==> src/rtl/mem_wb_stage_if.sv <==
// Data-cache request/response bus between the memory stage (master) and the cache (slave).
// The request is held stable by the master until dhit returns.
interface mem_wb_stage_if #(
    parameter int WORD_W = 32
);
    logic              dmemREN;
    logic              dmemWEN;
    logic [WORD_W-1:0] dmemaddr;
    logic [WORD_W-1:0] dmemstore;
    logic              dhit;
    logic [WORD_W-1:0] dmemload;

    modport master (
        output dmemREN, dmemWEN, dmemaddr, dmemstore,
        input  dhit, dmemload
    );

    modport slave (
        input  dmemREN, dmemWEN, dmemaddr, dmemstore,
        output dhit, dmemload
    );
endinterface

==> src/rtl/mem_wb_stage.sv <==
// Memory-access stage plus MEM/WB register: writeback is 1 cycle after the dhit cycle (0 added on a hit).
// Backpressure: stall freezes upstream while a cache access is outstanding; halt is sticky until reset.
module mem_wb_stage #(
    parameter int WORD_W = 32,
    parameter int REG_W  = 5
) (
    input  logic               CLK,
    input  logic               nRST,
    input  logic [1:0]         memtoreg_in,
    input  logic               regwrite_in,
    input  logic               dmemREN_in,
    input  logic               dmemWEN_in,
    input  logic               halt_in,
    input  logic [WORD_W-1:0]  aluResult_in,
    input  logic [WORD_W-1:0]  rdat2_in,
    input  logic [WORD_W-1:0]  npc_in,
    input  logic [WORD_W-1:0]  upper16_in,
    input  logic [REG_W-1:0]   wsel_in,
    mem_wb_stage_if.master     dbus,
    output logic               regwrite_wb,
    output logic [REG_W-1:0]   wsel_wb,
    output logic [WORD_W-1:0]  wdat_wb,
    output logic               halt_wb,
    output logic               stall,
    output logic [31:0]        miss_cycles
);

    typedef enum logic [1:0] {
        IDLE   = 2'd0,
        WAIT   = 2'd1,
        HALTED = 2'd2
    } state_e;

    state_e             state_q, state_d;
    logic               regwrite_wb_q, regwrite_wb_d;
    logic [REG_W-1:0]   wsel_wb_q, wsel_wb_d;
    logic [WORD_W-1:0]  wdat_wb_q, wdat_wb_d;
    logic               halt_wb_q, halt_wb_d;
    logic [31:0]        miss_cycles_q, miss_cycles_d;

    logic               req_vld;
    logic               upd;
    logic [WORD_W-1:0]  wdat_sel;

    // State register
    always_ff @(posedge CLK or negedge nRST) begin
        if (!nRST) begin
            state_q <= IDLE;
        end else begin
            state_q <= state_d;
        end
    end

    // Next-state logic
    always_comb begin
        state_d = state_q;
        unique case (state_q)
            IDLE: begin
                if (upd && halt_in) begin
                    state_d = HALTED;
                end else if (stall) begin
                    state_d = WAIT;
                end
            end
            WAIT: begin
                if (upd) begin
                    state_d = halt_in ? HALTED : IDLE;
                end
            end
            HALTED:  state_d = HALTED;
            default: state_d = IDLE;
        endcase
    end

    // Output logic; nRST gates the request so an access aborts the instant reset asserts
    always_comb begin
        req_vld        = 1'b0;
        dbus.dmemREN   = 1'b0;
        dbus.dmemWEN   = 1'b0;
        dbus.dmemaddr  = aluResult_in;
        dbus.dmemstore = rdat2_in;
        stall          = 1'b0;
        upd            = 1'b0;
        if (state_q != HALTED) begin
            req_vld = nRST && (dmemREN_in || dmemWEN_in) && !halt_wb_q;
            if (req_vld) begin
                dbus.dmemREN = dmemREN_in;
                dbus.dmemWEN = dmemWEN_in;
                stall        = !dbus.dhit;
            end
            upd = !stall;
        end
    end

    always_comb begin
        unique case (memtoreg_in)
            2'b00:   wdat_sel = aluResult_in;
            2'b01:   wdat_sel = dbus.dmemload;
            2'b10:   wdat_sel = npc_in;
            default: wdat_sel = upper16_in;
        endcase
    end

    // MEM/WB bundle: load on update, bubble while stalled, hold once halted
    always_comb begin
        regwrite_wb_d = regwrite_wb_q;
        wsel_wb_d     = wsel_wb_q;
        wdat_wb_d     = wdat_wb_q;
        halt_wb_d     = halt_wb_q;
        miss_cycles_d = miss_cycles_q;
        if (upd) begin
            regwrite_wb_d = regwrite_in;
            wsel_wb_d     = wsel_in;
            wdat_wb_d     = wdat_sel;
            halt_wb_d     = halt_in;
        end else if (stall) begin
            regwrite_wb_d = 1'b0;
        end
        if (stall && (miss_cycles_q != 32'hFFFF_FFFF)) begin
            miss_cycles_d = miss_cycles_q + 32'd1;
        end
    end

    always_ff @(posedge CLK or negedge nRST) begin
        if (!nRST) begin
            regwrite_wb_q <= 1'b0;
            wsel_wb_q     <= '0;
            wdat_wb_q     <= '0;
            halt_wb_q     <= 1'b0;
            miss_cycles_q <= '0;
        end else begin
            regwrite_wb_q <= regwrite_wb_d;
            wsel_wb_q     <= wsel_wb_d;
            wdat_wb_q     <= wdat_wb_d;
            halt_wb_q     <= halt_wb_d;
            miss_cycles_q <= miss_cycles_d;
        end
    end

    assign regwrite_wb = regwrite_wb_q;
    assign wsel_wb     = wsel_wb_q;
    assign wdat_wb     = wdat_wb_q;
    assign halt_wb     = halt_wb_q;
    assign miss_cycles = miss_cycles_q;

endmodule
==> src/flat_wrapper.sv <==
// flat-port wrapper written by rule: the top's interface ports become plain ports
module mem_wb_stage_flat 
#(
    parameter int WORD_W = 32,
    parameter int REG_W  = 5
)
  (CLK, nRST, memtoreg_in, regwrite_in, dmemREN_in, dmemWEN_in, halt_in, aluResult_in, rdat2_in, npc_in, upper16_in, wsel_in, regwrite_wb, wsel_wb, wdat_wb, halt_wb, stall, miss_cycles, dbus_dmemREN, dbus_dmemWEN, dbus_dmemaddr, dbus_dmemstore, dbus_dhit, dbus_dmemload);
  mem_wb_stage_if #(.WORD_W(WORD_W)) dbus_i ();
  input  logic CLK;
  input  logic nRST;
  input  logic [1:0] memtoreg_in;
  input  logic regwrite_in;
  input  logic dmemREN_in;
  input  logic dmemWEN_in;
  input  logic halt_in;
  input  logic [WORD_W-1:0] aluResult_in;
  input  logic [WORD_W-1:0] rdat2_in;
  input  logic [WORD_W-1:0] npc_in;
  input  logic [WORD_W-1:0] upper16_in;
  input  logic [REG_W-1:0] wsel_in;
  output logic regwrite_wb;
  output logic [REG_W-1:0] wsel_wb;
  output logic [WORD_W-1:0] wdat_wb;
  output logic halt_wb;
  output logic stall;
  output logic [31:0] miss_cycles;
  output wire logic [$bits(dbus_i.dmemREN)-1:0] dbus_dmemREN;
  output wire logic [$bits(dbus_i.dmemWEN)-1:0] dbus_dmemWEN;
  output wire logic [$bits(dbus_i.dmemaddr)-1:0] dbus_dmemaddr;
  output wire logic [$bits(dbus_i.dmemstore)-1:0] dbus_dmemstore;
  input wire logic [$bits(dbus_i.dhit)-1:0] dbus_dhit;
  input wire logic [$bits(dbus_i.dmemload)-1:0] dbus_dmemload;
  assign dbus_dmemREN = dbus_i.dmemREN;
  assign dbus_dmemWEN = dbus_i.dmemWEN;
  assign dbus_dmemaddr = dbus_i.dmemaddr;
  assign dbus_dmemstore = dbus_i.dmemstore;
  assign dbus_i.dhit = dbus_dhit;
  assign dbus_i.dmemload = dbus_dmemload;
  mem_wb_stage #(.WORD_W(WORD_W), .REG_W(REG_W)) u_core (.CLK(CLK), .nRST(nRST), .memtoreg_in(memtoreg_in), .regwrite_in(regwrite_in), .dmemREN_in(dmemREN_in), .dmemWEN_in(dmemWEN_in), .halt_in(halt_in), .aluResult_in(aluResult_in), .rdat2_in(rdat2_in), .npc_in(npc_in), .upper16_in(upper16_in), .wsel_in(wsel_in), .dbus(dbus_i), .regwrite_wb(regwrite_wb), .wsel_wb(wsel_wb), .wdat_wb(wdat_wb), .halt_wb(halt_wb), .stall(stall), .miss_cycles(miss_cycles));
endmodule
==> config.mk <==
export PLATFORM = asap7
export DESIGN_NAME = mem_wb_stage_flat
export DESIGN_NICKNAME = d
export VERILOG_FILES = /design/src/rtl/mem_wb_stage_if.sv /design/src/rtl/mem_wb_stage.sv /design/src/flat_wrapper.sv
export SDC_FILE = /design/constraint.sdc
export NUM_CORES = 1
export LEC_CHECK = 0
export BUFFER_PORTS_ARGS = -buffer_cell BUFx2_ASAP7_75t_R
export CAP_MARGIN = 40
export CORE_AREA = 2 2 16 16.2
export CORNER = TC
export CTS_CLUSTER_SIZE = 28
export DETAILED_ROUTE_END_ITERATION = 7
export DIE_AREA = 0 0 18 18.2
export GPL_TIMING_DRIVEN = 0
export HOLD_SLACK_MARGIN = 6.0
export PLACE_DENSITY = 0.8
export SYNTH_ARGS = -nofsm -noshare
export SYNTH_HDL_FRONTEND = slang
export SYNTH_SLANG_ARGS = --single-unit
==> constraint.sdc <==
# times in ps, capacitances in fF
create_clock -name CLK -period 330 [get_ports CLK]
set_clock_uncertainty 10 [all_clocks]
set_input_delay 49.5 -clock CLK [delete_from_list [all_inputs] [get_ports CLK]]
set_output_delay 49.5 -clock CLK [all_outputs]
set_load 1 [all_outputs]
== Word level (Yosys, flattened, before mapping) ==
Cells that the tools add are included.

* Flip-flop bits (word level): 73
* Bits in latches: 0
* Bits in writable memories: 0
* Memory bits (read-only): 0
* Input bits: 174
* Output and inout bits: 138
* Word-level logic and storage cells: 43
* Memories: 0

* $add $sub $neg: 1
* Multiply operators: 0
* Divide/modulo/power cells: 0
* $lt $le $gt $ge: 0
* Eq/ne operators: 8
* Shift operators: 0
* Multiplexer cells: 16
* Bitwise operators: 0
* Reductions and logical operators: 12

{| class="wikitable"
|+ Operators by type and width
! kind !! count
|-
| 32-bit one-hot mux with 3 select lines || 1
|-
| 32-bit by 1-bit adder with 32-bit output, second input constant || 1
|-
| 32-bit != test, second input constant || 1
|-
| 1-bit two-way mux || 10
|-
| 2-bit two-way mux || 4
|-
| 2-bit one-hot mux with 3 select lines || 1
|-
| 2-bit by 1-bit equality test with 1-bit output, second input constant || 2
|-
| 2-bit equality test, second input constant || 2
|-
| 1-bit logical AND || 4
|-
| 2-bit zero test || 2
|-
| 1-bit zero test || 3
|-
| 3-bit by 1-bit != test with 1-bit output, second input constant || 1
|-
| 2-bit by 1-bit != test with 1-bit output, second input constant || 1
|-
| 2-bit != test, second input constant || 1
|-
| 2-bit AND reduction || 1
|-
| 2-bit nonzero test || 1
|-
| 1-bit logical OR || 1
|}

== Logic depth before layout (Yosys ltp) ==
Gate-level depths: netlist of the first run.

* Depth after elaboration: 10
* Depth in mapped cells: 7
* Depth with buffers taken out: 7

== Worst setup path after synthesis of the first run ==
Ideal clock, no wire load.

* Path type: flip-flop to flip-flop
* Start point: register u_core.miss_cycles_q[0] (netlist: u_core.miss_cycles[0])
* End point: register u_core.miss_cycles_q[19] (netlist: u_core.miss_cycles[19])
* Arrival: 297.4 ps
* Data required time: 291.7 ps
* Path slack: -5.8 ps
* Stages on the path, launching flop included: 8
* Clock period less this slack: 335.8 ps
* Path through: DFFASRHQNx1 -> OR4x1 -> NOR2x1 -> AND4x1 -> BUFx6f -> AND4x1 -> AND3x1 -> XNOR2x1

* Cells in the longest elaborated chain, start to end: 2

{| class="wikitable"
|+ RTL lines
! what !! line !! source
|-
| start: declaration || mem_wb_stage.sv:39 || <nowiki>logic [31:0] miss_cycles_q, miss_cycles_d;</nowiki>
|-
| start signal: assignment || mem_wb_stage.sv:136 || <nowiki>miss_cycles_q <= miss_cycles_d;</nowiki>
|-
| branches (longest 2 deep; another with 32-bit by 1-bit adder with 32-bit output) || - ||
|}

Several ways; the timed one is not identified.
A chain may end at the register's enable or synchronous reset.

== Worst setup path in the final report of the first run ==
* Start point: register u_core.miss_cycles_q[18] (netlist: u_core.miss_cycles[18])
* End point: register u_core.miss_cycles_q[6] (netlist: u_core.miss_cycles[6])

* Cells in the longest elaborated chain, start to end: 2

{| class="wikitable"
|+ RTL lines
! what !! line !! source
|-
| 32-bit != test || mem_wb_stage.sv:119 || <nowiki>if (stall && (miss_cycles_q != 32'hFFFF_FFFF)) begin</nowiki>
|-
| 1-bit logical AND || mem_wb_stage.sv:119 ||
|}

Every way passes these cells.

==> flow_summary.toml, run 1 <==
[synthesis]
syn_area_per_cell_um2 = 0.114
yosysMostFrequentCell = "INVx1"
ys_ff_latch = 73
syn_inst = 677
async_flop_share_pct = 100
synthTopCellsByCount = "INVx1, BUFx2, AO21x1"
synthFlopType = "DFFASRHQNx1"
yosys.area.top_type = "DFFASRHQNx1"
syn-cell-area_um2 = 77.0
seq_area_frac_synth_pct = 35.9
yosys_warnings = 1
yosys-top-cells-area = "DFFASRHQNx1, BUFx2, AO21x1, INVx1, NOR2x1"
synth_top_cell_area_share_pct = 35.9
netlist-cell-type-count = 29

[worst_setup_path]
crit_required_ps = 365
rr_worst_depth = 7
crit_arrival_ps = 362
startpoint_type = "flip-flop"
cp_max_fo = 10
r2r-end = "u_core.miss_cycles[6]$_DFFE_PN0P_"
path_class = "reg -> reg"
worstSetupStartpoint = "u_core.miss_cycles[18]$_DFFE_PN0P_"
rrSetupSlack_ps = 3
crit-reg2reg-launch = "u_core.miss_cycles[18]$_DFFE_PN0P_"
endpoint_kind = "flip-flop"

[grt]
track_usage_pct = 8.99
busiest_layer = "M3"
grt_pass1_wl_um = 3700
overflow = 0
grtUsagem4_pct = 7.88
grt_use_m2_pct = 15.5
m3_usage_pct = 17.1
grt_pass1_vias = 6997
grt_start_max_net_pins = 32

[hold_path]
worstHoldStart = "wsel_in[3]"
hold_class = "in -> reg"
worstHoldPathCells = 3
hold_end = "u_core.wsel_wb[3]$_DFFE_PN0P_"

[power_and_ir_drop]
leakagePower_nw = 90.8
power_mw = 1.15
vdd_drop_max_v = 0.00287
powerDensity_nw_per_um2 = 10400

[placement]
dp_hpwl_um = 2160
place.gp.congestion = 0.610
port_buffers = 278
dp.cells = 1133

[layout]
final_nets = 1259
synthToLayoutAreaGrowth_pct = 43.0
antennaDiodeCount = 0
nFillCells = 1104
fin_cells = 1194
drive_gt1_share_pct = 53.1
multi_input_area_um2 = 36.1
ff_latch_area_um2 = 27.7

[die]
chipHeight_um = 18.2
initial_utilization_pct = 39.4
die_x_um = 18
fp-row-count = 52
coreArea_um2 = 196
ios = 312
die_area_um2 = 328

[sta]
hold_violations = 0
maxSlewViolCount = 0
setup_violations = 0
slew_headroom_pct = 69.4
period_share_pct = 99.0
fmax_mhz = 3060
worst_slew_pin_slew_ps = 97.9
period_needed_ps = 327

[route]
wl_per_cell_um = 2.09
via_per_inst = 6.00
vias = 7166
dr.pass1.iters = 4
routed_wl_um = 2500
drt_iter0_drc = 112
ant_nets = 0
drcViolationCount = 0

[clock_tree]
clk_pin_slew_ps = 25
htreeDepth = 3
cts_buffer_depth = 2
cts_buffers = 9
cts_tree = "built"
clock_latency_ps = 64
cts.sinks = 73
cts_root_buf = "BUFx4"

[run_status]
status = "finished, final reports clean"

[flow_run]
maxCapViolCount = 0
## metrics by stage
step           utilization (%)  hold WS [ps]  TNS, ps  setup WS (ps)  cell area [µm²]
3_3_place_gp              52.9          52.2    -8436           -159              103
2_1_floorplan                -          18.3    -6.06          -5.65             80.2
5_1_grt                   56.3          6.05   -0.117         -0.117              110
4_1_cts                   55.4          6.87        0         0.0780              108
6_report                  56.3          10.6        0           3.14              110
3_5_place_dp              53.2          52.4    -3017          -82.3              104
## sequential cells by signal (all words and copies together) (netlist names)
register	count
u_core.miss_cycles	32
u_core.wdat_wb	32
u_core.wsel_wb	5
u_core.state_q	2
u_core.halt_wb	1
u_core.regwrite_wb	1
## layer usage
metal,vias to the layer above,share of wire (%),routed length (µm)
M1,2794,-,-
M2,3584,30,742
M3,623,44,1100
M4,165,19,470
M5,0,7.4,184
M6,0,0,0
M7,-,0,0
## worst max-delay path by stage
stage                                               endpoint  slack (ps)  depth (start not counted)
after floorplan           u_core.miss_cycles[19]$_DFFE_PN0P_          -6                          7
after global placement    u_core.miss_cycles[19]$_DFFE_PN0P_        -159                          8
after detailed placement  u_core.miss_cycles[19]$_DFFE_PN0P_         -82                          9
after CTS                 u_core.miss_cycles[19]$_DFFE_PN0P_        0.08                          7
after global routing                                   stall        -0.1                          9
final                      u_core.miss_cycles[6]$_DFFE_PN0P_           3                          7
## cells by family (layout without fill, tap and decap cells)
group,after synthesis,count (layout),share of synthesized area (%)
buffers and inverters,240,581,17.4
AND/OR/NAND/NOR,194,194,23.2
XOR/XNOR,20,20,4.32
AO/OA/AOI/OAI,149,149,19.1
other,1,73,0.0568
flip-flops,73,73,35.9
## repair_timing
item | 4_1_cts | 5_1_grt
gates resized for setup | 4 | 2
endpoints found under the hold margin | 29 | 2
setup endpoints to repair | 20 | 6
setup buffers | 14 | 17
hold buffers | 12 | 2
pin swaps | 1 | 6
## area by class of cell
class,count,share of cell area [%]
multi-input cells,363,32.8
repair buffers,325,22.4
clock inverters,2,0.146
tie cells,73,2.90
inverters,146,5.82
flip-flops and latches,73,25.1
plain buffers,94,6.35
well taps,104,2.75
clock buffers,14,1.73
## worst max-delay path: stages, from the launching register on
cell	delay, ps
DFFASRHQNx1	67
OR4x2	55
OR3x2	43
OR4x1	42
BUFx6f	27
NAND2x1	16
OR4x1	23
XNOR2x1	23
## placed cells by master (no fill, tap or decap), types with 31 or more instances in the layout
master,instances
NOR2x1,50
AO21x1,74
BUFx3,31
BUFx2,383
AND2x2,41
OA21x2,35
INVx1,144
DFFASRHQNx1,73
NAND2x1,37
TIEHIx1,73
OA211x2,32
## report_power, final
group	switching, mW	internal [mW]
Combinational	0.254	0.283
Sequential	0.0567	0.347
Clock	0.0934	0.112
Total	0.404	0.742
No activity file was read; power rests on OpenSTA's default activity.
==> inputs of run 2 (changes only) <==
CELL_PAD_IN_SITES_DETAIL_PLACEMENT = 0   (was default)
CELL_PAD_IN_SITES_GLOBAL_PLACEMENT = 1   (was default)
CORE_AREA = 2 2 17.9 18.1   (was 2 2 16 16.2)
DIE_AREA = 0 0 19.9 20.1   (was 0 0 18 18.2)
PLACE_DENSITY = 0.84   (was 0.8)
==> run 2 against run 1 <==
Against the previous run: utilization is 12 points lower; sequential share of layout area fell by 0.086 points; sequential power about the same; register-to-register slack better by 2 ps; highest routed layer is now M6; combinational power barely moved; critical path type unchanged; worst hold slack got worse by 1.2 ps; first-iteration DRC count fell by 1.8%; critical path depth did not move; die area rose by 22%; via count is 1.4% lower.
==> flow_summary.toml, run 2 (synthesis results as in run 1) <==
[grt]
grt_start_max_net_pins = 29
track_usage_pct = 7.65
grtUsagem4_pct = 6.79
busiest_layer = "M2"
grt_pass1_vias = 6695
overflow = 0
m3_usage_pct = 13.6
grt_pass1_wl_um = 3820
grt_use_m2_pct = 14.0

[power_and_ir_drop]
p_seq_share_pct = 36.4
switching_share_pct = 36.7
internal-power_mw = 0.704
leakagePower_nw = 90.6
clkPwrFrac_pct = 15.2
p_sw_mw = 0.408
powerDensity_nw_per_um2 = 10100
pwr-share-comb_pct = 48.4
vdd_drop_max_v = 0.00252

[worst_setup_path]
crit_required_ps = 366
path_cells = "OR4x2 > OR3x2 > OR4x1 > BUFx6f > NAND2x1 > OR4x1 > XNOR2x1"
endpoint_kind = "flip-flop"
max_stage_delay_ps = 68
startpoint_type = "flip-flop"
rr_worst_depth = 7
path_common_cell = "OR4x1"
crit_family = "simple AND/OR/NAND/NOR gates"
cpMaxStageDelayCell = "DFFASRHQNx1"
crit_arrival_ps = 361
crit_cells = 7
cp_max_fo = 5
path_class = "reg -> reg"
critPathBufInv = 1

[sta]
fmax_mhz = 3080
period_needed_ps = 325
slew_headroom_pct = 67.4
worst_slew_pin_slew_ps = 104
maxSlewViolCount = 0
setup_violations = 0
fin_tns_setup_ps = 0
hold_violations = 0
rsz0062_at_grt = "yes"
period_share_pct = 98.5

[route]
routed_wl_um = 2610
via_per_inst = 5.83
ant_nets = 0
wl_per_cell_um = 2.15
dr.pass1.iters = 4
drcViolationCount = 0
vias = 7067
drt_iter0_drc = 110

[layout]
drive_gt1_share_pct = 53.3
most-common-layout-cells = "BUFx2, INVx1, AO21x1"
synthToLayoutAreaGrowth_pct = 43.5
antennaDiodeCount = 0
mostFrequentLayoutCell = "BUFx2"
fin_cells = 1213
final_nets = 1264

[placement]
place.gp.congestion = 0.597
dp_hpwl_um = 2240
dp.cells = 1147
port_buffers = 278

[clock_tree]
cts_root_buf = "BUFx4"
clk_pin_slew_ps = 25
clock_latency_ps = 65
cts.sinks = 73
htreeDepth = 3
cts_buffer_depth = 2
cts_buffers = 9
cts_tree = "built"

[flow_run]
maxCapViolCount = 0

[die]
chipHeight_um = 20.1
fp-row-count = 59
die_area_um2 = 400
initial_utilization_pct = 30.6
die_x_um = 19.9
ios = 312
coreArea_um2 = 252

[hold_path]
worstHoldPathCells = 3
hold_class = "in -> reg"

[run_status]
status = "finished, final reports clean"
## run 2: cell types whose count changed in the layout (fill, tap and decap cells not counted), moves of 2 or more
cell	change
BUFx2	+4
INVx3	+2
INVx2	-2
BUFx3	+4
BUFx10	-4
## run 2: layout make-up
type / instances / area (µm²)
buffer: 94 / 7.00
clock buffer: 12 / 1.24
clock inverter: 4 / 0.335
fill: 1388 / 142
inverter: 146 / 6.42
multi-input combinational: 363 / 36.2
sequential: 73 / 27.7
tap: 118 / 3.44
tie: 73 / 3.19
timing repair buffer: 330 / 25.1
## run 2: final timing paths
check                                                    from                                 end  slack (ps)
setup / recovery           u_core.miss_cycles[18]$_DFFE_PN0P_   u_core.miss_cycles[6]$_DFFE_PN0P_           5
hold / removal                                     wsel_in[2]       u_core.wsel_wb[2]$_DFFE_PN0P_           9
setup reg to reg           u_core.miss_cycles[18]$_DFFE_PN0P_   u_core.miss_cycles[6]$_DFFE_PN0P_           5
hold reg to reg            u_core.miss_cycles[22]$_DFFE_PN0P_  u_core.miss_cycles[22]$_DFFE_PN0P_          51
max in group asynchronous                                nRST      u_core.wdat_wb[29]$_DFFE_PN0P_         235
min in group asynchronous                                nRST  u_core.miss_cycles[10]$_DFFE_PN0P_          15
## run 2: per-stage QoR
| stage | power [mW] | instance area (µm²) | utilization [%] | hold slack (ps) | worst slack [ps] |
|---|---|---|---|---|---|
| 2_1_floorplan | 0.748 | 80.2 | - | 18.3 | -5.65 |
| 3_3_place_gp | 0.938 | 104 | 41.2 | 54.1 | -173 |
| 3_5_place_dp | 0.943 | 105 | 41.5 | 56.4 | -92.4 |
| 4_1_cts | 1.12 | 108 | 42.9 | 6.22 | 0.124 |
| 5_1_grt | 1.16 | 111 | 43.8 | 6.49 | -0.556 |
| 6_report | 1.11 | 111 | 43.8 | 9.40 | 5.00 |
## run 2: repair_timing
item | CTS | global route
hold buffers | 12 | 3
gates cloned | 0 | 1
setup endpoints to repair | 40 | 8
resized for setup | 4 | 3
hold endpoints to repair | 30 | 3
setup buffers | 12 | 22
pin swaps | 1 | 13
## run 2: metal layers
layer | routed length, µm | up-vias
M3 | 1100 | 555
M6 | 3 | 0
M2 | 843 | 3544
M7 | 0 | -
M1 | - | 2805
M4 | 458 | 161
M5 | 199 | 2
## run 2: power groups by stage
stage	clock network [mW]	logic, mW	registers [mW]
after floorplan	0	0.342	0.405
after global placement	0	0.525	0.413
after detailed placement	0	0.530	0.413
after CTS	0.172	0.539	0.405
after global routing	0.180	0.575	0.410
final	0.169	0.538	0.405
## run 2: worst min-delay path, cell delays in order
cell    delay [ps]
BUFx2           15
BUFx2           17
AO21x1          20
